[config.mk]
export PLATFORM = asap7
export DESIGN_NAME = frame_sequencer
export DESIGN_NICKNAME = d
export VERILOG_FILES = /design/src/rtl/frame_sequencer.sv
export SDC_FILE = /design/constraint.sdc
export NUM_CORES = 1
export LEC_CHECK = 0
export ABC_CLOCK_PERIOD_IN_PS = 490
export BUFFER_PORTS_ARGS = -buffer_cell BUFx2_ASAP7_75t_R
export CORE_ASPECT_RATIO = 1.1
export CORE_MARGIN = 1.2
export CORE_UTILIZATION = 35
export CORNER = BC
export DETAILED_ROUTE_END_ITERATION = 12
export SYNTH_ARGS = -nofsm -noshare
export SYNTH_HDL_FRONTEND = slang
export SYNTH_SLANG_ARGS = --single-unit
[constraint.sdc]
# times in ps, capacitances in fF
create_clock -name clk -period 490 [get_ports clk]
set_input_delay 98 -clock clk [delete_from_list [all_inputs] [get_ports clk]]
set_output_delay 98 -clock clk [all_outputs]
set_load 5 [all_outputs]
[src/rtl/frame_sequencer.sv]
// Frame-level controller: launches one image engine, muxes its ROM/FIFO ports,
// hands the frame to the UART path and guards the whole run with a watchdog.
module frame_sequencer #(
    parameter int HIEGHT  = 30,
    parameter int WIDTH   = 30,
    parameter int BPP     = 3,
    parameter int SZ      = 8 * BPP,
    parameter int AW      = 10,
    parameter int TIMEOUT = 65535
) (
    input  logic          clk,
    input  logic          rst,
    input  logic          start,
    input  logic          shr_or_eff,
    input  logic [1:0]    effect,
    input  logic          abort,
    input  logic [AW-1:0] sh_rd_addr,
    input  logic [AW-1:0] eff_rd_addr,
    input  logic [AW-1:0] sh_wr_addr,
    input  logic [AW-1:0] eff_wr_addr,
    input  logic [SZ-1:0] sh_pixel,
    input  logic [SZ-1:0] eff_pixel,
    input  logic          sh_done,
    input  logic          eff_done,
    input  logic          tx_done,
    output logic          start_shrink,
    output logic          start_effects,
    output logic [1:0]    eff_sel,
    output logic [AW-1:0] rd_addr,
    output logic [AW-1:0] wr_addr,
    output logic [SZ-1:0] pixel_out,
    output logic          wr_en,
    output logic          send,
    output logic          busy,
    output logic          op_done,
    output logic          frame_done,
    output logic          err,
    output logic [7:0]    frame_cnt
);

    if (HIEGHT * WIDTH > (1 << AW)) begin : g_aw_check
        $error("frame_sequencer: AW too narrow to address HIEGHT*WIDTH pixels");
    end

    typedef enum logic [2:0] {IDLE, LAUNCH, PROC, XMIT, DONE, ERR} state_e;

    localparam int WDW = (TIMEOUT > 1) ? $clog2(TIMEOUT) : 1;

    state_e         state_q, state_d;
    logic           mode_q, mode_d;
    logic [1:0]     eff_sel_q, eff_sel_d;
    logic [WDW-1:0] wd_q, wd_d;
    logic           op_done_q, op_done_d;
    logic [7:0]     frame_cnt_q, frame_cnt_d;
    logic           start_shrink_q, start_shrink_d;
    logic           start_effects_q, start_effects_d;
    logic           start_q, done_q, tx_meta_q, tx_s_q, tx_s_dly_q;

    logic start_rise, done_sel, done_rise, tx_rise, timeout_hit;

    assign start_rise  = start & ~start_q;
    assign done_sel    = mode_q ? sh_done : eff_done;
    assign done_rise   = done_sel & ~done_q;
    assign tx_rise     = tx_s_q & ~tx_s_dly_q;
    assign timeout_hit = (wd_q == WDW'(TIMEOUT - 1));

    always_comb begin
        // NOTE: every signal written here gets a default first, so no path can infer a latch.
        state_d         = state_q;
        mode_d          = mode_q;
        eff_sel_d       = eff_sel_q;
        wd_d            = wd_q;
        op_done_d       = op_done_q;
        frame_cnt_d     = frame_cnt_q;
        start_shrink_d  = 1'b0;
        start_effects_d = 1'b0;
        rd_addr         = '0;
        wr_addr         = '0;
        pixel_out       = '0;
        wr_en           = 1'b0;
        send            = 1'b0;
        busy            = 1'b0;
        frame_done      = 1'b0;
        err             = 1'b0;

        unique case (state_q)
            IDLE: begin
                if (start_rise) begin
                    mode_d          = shr_or_eff;
                    eff_sel_d       = effect;
                    start_shrink_d  = shr_or_eff;
                    start_effects_d = ~shr_or_eff;
                    state_d         = LAUNCH;
                end
            end
            LAUNCH: begin
                busy      = 1'b1;
                wd_d      = '0;
                op_done_d = 1'b0;
                state_d   = PROC;
            end
            PROC: begin
                busy      = 1'b1;
                wr_en     = 1'b1;
                rd_addr   = mode_q ? sh_rd_addr : eff_rd_addr;
                wr_addr   = mode_q ? sh_wr_addr : eff_wr_addr;
                pixel_out = mode_q ? sh_pixel   : eff_pixel;
                wd_d      = wd_q + 1'b1;
                if (timeout_hit) begin
                    state_d = ERR;
                end else if (done_rise) begin
                    op_done_d = 1'b1;
                    state_d   = XMIT;
                end
            end
            XMIT: begin
                busy = 1'b1;
                send = 1'b1;
                wd_d = wd_q + 1'b1;
                if (timeout_hit) begin
                    state_d = ERR;
                end else if (tx_rise) begin
                    state_d = DONE;
                end
            end
            DONE: begin
                busy        = 1'b1;
                frame_done  = 1'b1;
                frame_cnt_d = frame_cnt_q + 8'd1;
                state_d     = IDLE;
            end
            ERR: begin
                err = 1'b1;
                // Clearing the error consumes the edge; a fresh edge is needed to launch.
                if (start_rise) state_d = IDLE;
            end
            default: state_d = IDLE;
        endcase

        // Abort outranks both the watchdog and any completion seen this cycle.
        if (abort && (state_q inside {LAUNCH, PROC, XMIT, DONE})) begin
            state_d     = IDLE;
            op_done_d   = 1'b0;
            frame_cnt_d = frame_cnt_q;
            frame_done  = 1'b0;
        end
    end

    always_ff @(posedge clk or posedge rst) begin
        if (rst) begin
            state_q         <= IDLE;
            mode_q          <= 1'b0;
            eff_sel_q       <= 2'b00;
            wd_q            <= '0;
            op_done_q       <= 1'b0;
            frame_cnt_q     <= 8'd0;
            start_shrink_q  <= 1'b0;
            start_effects_q <= 1'b0;
            start_q         <= 1'b0;
            done_q          <= 1'b0;
            tx_meta_q       <= 1'b0;
            tx_s_q          <= 1'b0;
            tx_s_dly_q      <= 1'b0;
        end else begin
            // NOTE: non-blocking assignments keep every flop sampling pre-edge values.
            state_q         <= state_d;
            mode_q          <= mode_d;
            eff_sel_q       <= eff_sel_d;
            wd_q            <= wd_d;
            op_done_q       <= op_done_d;
            frame_cnt_q     <= frame_cnt_d;
            start_shrink_q  <= start_shrink_d;
            start_effects_q <= start_effects_d;
            start_q         <= start;
            done_q          <= done_sel;
            tx_meta_q       <= tx_done;
            tx_s_q          <= tx_meta_q;
            tx_s_dly_q      <= tx_s_q;
        end
    end

    assign start_shrink  = start_shrink_q;
    assign start_effects = start_effects_q;
    assign eff_sel       = eff_sel_q;
    assign op_done       = op_done_q;
    assign frame_cnt     = frame_cnt_q;

endmodule
==> out/results.txt, run 1 <==
Routed len/inst: 1.81 um
Tmin final: 405 ps
Sequential power share: 22.0%
Final period util: 82.6%
CP max-delay cell: NOR2x1
FF-to-FF path depth: 5
Internal cell power: 0.408 mW
Reg2Reg Setup Slack: 210 ps
H-tree depth: 2
Most common cell in the synthesized netlist: AND2x2
NetSw: 0.345 mW
Clock Latency Late Sink: 41 ps
CTS clock-pin slew for the worst setup and hold paths: 16 ps
Worst min path class: register to register
Crit-path cells: NAND2x1 -> NOR2x1 -> AND2x2 -> BUFx2
Die H: 13.9 um
Core area: 115 um^2
Setup TNS: 0 ps
Gr usage total: 7.27%
Leakage power: 31.7 nW
Worst setup EP type: primary output
PortBufs: 159
Worst EP arrival: 307 ps
Vias/cell: 6.08
Post_cts resized: 0
Area of the die: 178 um^2
Worst stage delay on the critical path: 85 ps
Clock network power share: 8.8%
Reg-to-reg endpoint: op_done
GRT overflow: 0
Vias in the first global route: 3436
Pre-Repair DR Iteration Count: 4
Hold_sp: tx_s_q
Final Hold Viols: 0
Yosys warning count: 1
Yosys cell types: 31
Synthesized area: 41.8 um^2
CTS sink cnt: 38
Initial Util: 36.4%
Cell Area, Placed: 56.1 um^2
Pwr per Cell Area: 13300 nW/um^2
Share of post-route cells with drive strength above 1: 55.8%
Cell Rows: 41
Synth Register Bits: 38
Sequential fraction of the synthesis area: 34.5%
DP HPWL: 891 um
Post-synthesis async set-or-reset flop share: 100%
RePlAce Congestion: 0.553
Critical path launch point type: register
Final setup violation count: 0
Worst Max-Slew Pin Slew: 258 ps
Post-Route WL: 1110 um
Post-Synthesis Cells: 346
Vias: 3732
CP max FO: 48
Pins Over Slew Limit: 0
Finished Cell Area: 56.7 um^2
Largest net degree at the start of global routing: 49
Crit Path Class: register to primary output
RSZ-0062 raised after global routing: no
Worst vdd ir: 4620 uV
Post-CTS setup buffer count: 0
Worst relative slew slack: 19.3%
# DRC: 0
Outcome: finished clean
Top cells by area, synth: DFFASRHQNx1 34%, AND2x2 19%, AO21x1 12%
Initial DRC count: 72
Die X: 12.8 um
Worst flop-to-flop path startpoint: state_q[2]
N_diodes: 0
Final net count: 630
Post-synth top cells: 92 x AND2x2, 56 x AO21x1, 38 x DFFASRHQNx1, 29 x INVx1, 17 x BUFx2
Root Buffer: BUFx4
Area growth syn-to-layout: 35.8%
DRT antenna net count: 0
Worst-case hold path end point: tx_s_dly_q
Max Freq: 2.47 GHz
First-pass GRT wire length: 1710 um
Syn avg cell area: 0.121 um^2
Hold Path Depth: 1
Clock Skews: 2.16 ps
Cts bufs inserted: 5
Switch share: 45.8%
CTS Buffer Depth: 2
Number of I/O pins: 160
CTS tree: built
Post-synth top area cell: DFFASRHQNx1
Worst endpoint required time: 392 ps
Post-synth top area share: 34.5%
Part of the power in combinational logic: 69.2%
Post-synth top flop: DFFASRHQNx1
CTS Hold Bufs: 0
Max-cap violations: 0
cell type report:
type | count | area (um^2)
fill | 641 | 58.0
multi-input combinational | 258 | 24.5
tap | 82 | 2.39
sequential | 38 | 14.4
clock buffer | 7 | 0.656
tie | 38 | 1.66
timing repair buffer | 160 | 11.7
inverter | 31 | 1.40
registers in the layout, summed over array words and instances (netlist names):
| register | cells |
|---|---|
| wd_q | 16 |
| frame_cnt | 8 |
| state_q | 3 |
| eff_sel | 2 |
| done_q | 1 |
| mode_q | 1 |
| op_done | 1 |
| start_effects | 1 |
| start_q | 1 |
| start_shrink | 1 |
| tx_meta_q | 1 |
| tx_s_dly_q | 1 |
| tx_s_q | 1 |
worst max-delay path by stage:
stage,from,to,slack (ps)
2_1_floorplan,state_q[2],rd_addr[0],211
3_3_place_gp,state_q[2],pixel_out[7],135
3_5_place_dp,state_q[2],rd_addr[7],131
4_1_cts,state_q[2],rd_addr[7],84
5_1_grt,state_q[2],pixel_out[5],70
6_report,state_q[2],rd_addr[4],85
cells in the final DEF, fill, tap and decap left out, types with 11 or more instances in the layout:
cell type / instances
INVx1: 29
NAND2x1: 11
OR3x1: 13
AND3x1: 11
TIEHIx1: 38
AND2x2: 92
BUFx2: 161
AO21x1: 56
OA21x2: 13
DFFASRHQNx1: 38
cell families (layout without fill, tap and decap cells):
logic type | count (synthesis) | count (layout) | synth area share, %
other cells | 1 | 38 | 0.105
flops | 38 | 38 | 34.5
buf+inv | 49 | 198 | 6.67
xor+xnor | 7 | 7 | 2.72
simple gates | 160 | 160 | 34.6
compound gates | 91 | 91 | 21.4
critical path: cells and delay by family, from the launching register on:
| kind | cells | cell delay (ps) |
|---|---|---|
| and+or+nand+nor | 3 | 163 |
| buffers and inverters | 1 | 20 |
| DFF | 1 | 71 |
through the flow:
stage	setup slack [ps]	util, %	power [mW]	std cells	hold WS, ps
2_1_floorplan	211	-	0.599	383	30.8
3_3_place_gp	135	48.9	0.691	607	31.2
3_5_place_dp	131	48.9	0.695	607	31.5
4_1_cts	84.3	49.4	0.761	614	31.6
5_1_grt	69.6	49.4	0.786	614	32.6
6_report	85.2	49.4	0.754	614	31.4
power groups by stage:
| stage | sequential (mW) | combinational [mW] | clock [mW] |
|---|---|---|---|
| after floorplan | 0.154 | 0.445 | 0 |
| after global placement | 0.168 | 0.523 | 0 |
| after detailed placement | 0.169 | 0.526 | 0 |
| after CTS | 0.166 | 0.527 | 0.0684 |
| after global routing | 0.168 | 0.546 | 0.0720 |
| final | 0.166 | 0.521 | 0.0663 |
routing by layer:
| metal | GRT usage, % | vias up | routed length [um] |
|---|---|---|---|
| M1 | - | 1481 | - |
| M2 | 17.4 | 1900 | 445 |
| M6 | 0 | 0 | 0 |
| M3 | 13.1 | 291 | 464 |
| M5 | 2.71 | 0 | 57 |
| M7 | 0 | - | 0 |
| M4 | 2.67 | 60 | 146 |
Note: power is estimated with default switching activity, not from simulation.
==> run 2: changes to the inputs <==
--- a/config.mk
+++ b/config.mk
@@ -5,7 +5,7 @@
 export SDC_FILE = /design/constraint.sdc
 export NUM_CORES = 1
 export LEC_CHECK = 0
-export ABC_CLOCK_PERIOD_IN_PS = 490
+export ABC_CLOCK_PERIOD_IN_PS = 410
 export BUFFER_PORTS_ARGS = -buffer_cell BUFx2_ASAP7_75t_R
 export CORE_ASPECT_RATIO = 1.1
 export CORE_MARGIN = 1.2
==> constraint.sdc (replaced) <==
# times in ps, capacitances in fF
create_clock -name clk -period 410 [get_ports clk]
set_input_delay 82 -clock clk [delete_from_list [all_inputs] [get_ports clk]]
set_output_delay 82 -clock clk [all_outputs]
set_load 5 [all_outputs]
==> run 2 against run 1 <==
  * Sequential cell count unchanged
  * Sequential power increased by 20%
  * Routed wire length decreased by 2.1%
  * Clock power increased by 63%
  * Cell count increased by 0.33%
  * First-iteration DRC count decreased by 43%
  * Final area increased by 0.87%
  * Power increased by 23%
==> out/results.txt, run 2 (synthesis results as in run 1) <==
Filler Cells Inserted: 678
Worst EP arrival: 255 ps
DP HPWL: 865 um
Cell Rows: 41
Root Buffer: BUFx4
Pre-Repair DR Iteration Count: 4
Cts bufs inserted: 5
Tmin final: 337 ps
RePlAce Congestion: 0.548
DRT antenna net count: 0
Total Power Consumption: 0.925 mW
Final period util: 82.1%
Commonest non-fill, non-tap cell in the layout: BUFx2
Post-CTS setup buffer count: 0
H-tree depth: 2
FF-to-FF path depth: 6
Outcome: finished clean
Initial DRC count: 41
DR WL M4: 147 um
Die H: 13.9 um
Area growth syn-to-layout: 37.0%
Max Freq: 2.97 GHz
Worst vdd ir: 6110 uV
Setup crit end: pixel_out[10]
Area of the die: 178 um^2
Wl on M2: 434 um
Setup crit start: state_q[2]
Crit Path Class: register to primary output
Die X: 12.8 um
Reg with most FFs: wd_q
Most frequent cells in the layout: 159 x BUFx2, 92 x AND2x2, 56 x AO21x1, 38 x DFFASRHQNx1, 38 x TIEHIx1
Multi-input gate area: 24.5 um^2
Routed len/inst: 1.77 um
Cell Area, Placed: 56.2 um^2
PortBufs: 159
Final Hold Viols: 0
CTS Buffer Depth: 2
Final setup violation count: 0
Vias: 3695
Final net count: 632
Worst relative slew slack: 25.1%
CP max FO: 48
CTS Hold Bufs: 0
CTS tree: built
N_diodes: 0
Clock Latency Late Sink: 42 ps
Setup TNS: 0 ps
Leakage power: 32.2 nW
Critical path launch point type: register
# DRC: 0
Share of post-route cells with drive strength above 1: 56.0%
RSZ-0062 raised after global routing: no
Vias in the first global route: 3410
Pins Over Slew Limit: 0
Number of I/O pins: 160
Largest net degree at the start of global routing: 49
Reg area: 14.4 um^2
Worst setup EP type: primary output
First-pass GRT wire length: 1690 um
Worst endpoint required time: 328 ps
Finished Cell Area: 57.2 um^2
CTS sink cnt: 38
Initial Util: 36.4%
Pwr per Cell Area: 16200 nW/um^2
Post-Route WL: 1090 um
Gr usage total: 7.19%
GRT overflow: 0
Clock Skews: 2.24 ps
Wire length on M3: 453 um
Reg-to-reg endpoint: frame_cnt[7]
Core area: 115 um^2
Reg2Reg Setup Slack: 148 ps
Worst min path class: register to register
Worst flop-to-flop path startpoint: state_q[1]
Vias/cell: 6.00
Finished Core Util: 49.9%
Post_cts resized: 0
Max FFs per register: 16
Worst Max-Slew Pin Slew: 240 ps
CTS clock-pin slew for the worst setup and hold paths: 17 ps
Max-cap violations: 0
[run 2: cell types whose count changed in the layout (fill, tap and decap cells not counted)]
cell / before / now
BUFx2: 161 / 159
BUFx3: 1 / 3
BUFx12: 0 / 2
[run 2: worst min-delay path by stage]
stage	startpoint	end	depth (start not counted)
6_report	tx_meta_q	tx_s_q	1
5_1_grt	tx_meta_q	tx_s_q	1
4_1_cts	tx_meta_q	tx_s_q	1
2_1_floorplan	tx_meta_q	tx_s_q	1
3_5_place_dp	tx_meta_q	tx_s_q	1
3_3_place_gp	tx_meta_q	tx_s_q	1
[run 2: cell type report]
| cell class | instances | area share [%] |
|---|---|---|
| tap | 82 | 4.18 |
| inverter | 31 | 2.45 |
| sequential | 38 | 25.2 |
| multi-input combinational | 258 | 42.9 |
| clock buffer | 7 | 1.71 |
| timing repair buffer | 162 | 20.7 |
| tie | 38 | 2.90 |
[run 2: through the flow]
step | instances | hold WS (ps) | worst slack, ps
floorplan | 383 | 30.8 | 147
global placement | 609 | 31.1 | 126
detailed placement | 609 | 31.3 | 123
CTS | 616 | 31.5 | 75.4
global route | 616 | 32.4 | 60.1
finish | 616 | 31.4 | 73.3
[run 2: per-layer routing]
metal	track usage (%)	vias up	part of all wire [%]
M1	-	1485	-
M2	16.7	1890	40
M3	12.8	260	42
M4	3.16	60	13
M5	2.77	0	5.0
M6	0	0	0
M7	0	-	0
[run 2: power by group]
part	internal, mW	leakage (nW)	switching [mW]	total, mW
logic	0.291	27.2	0.327	0.618
clock network	0.0620	0.837	0.0455	0.108
registers	0.156	4.17	0.0422	0.199
[run 2: critical path, cell delays in order, from the launching register on]
cell         delay, ps
DFFASRHQNx1         71
NAND2x1             33
NOR2x1              11
BUFx3               37
AND2x2              29
BUFx2               19
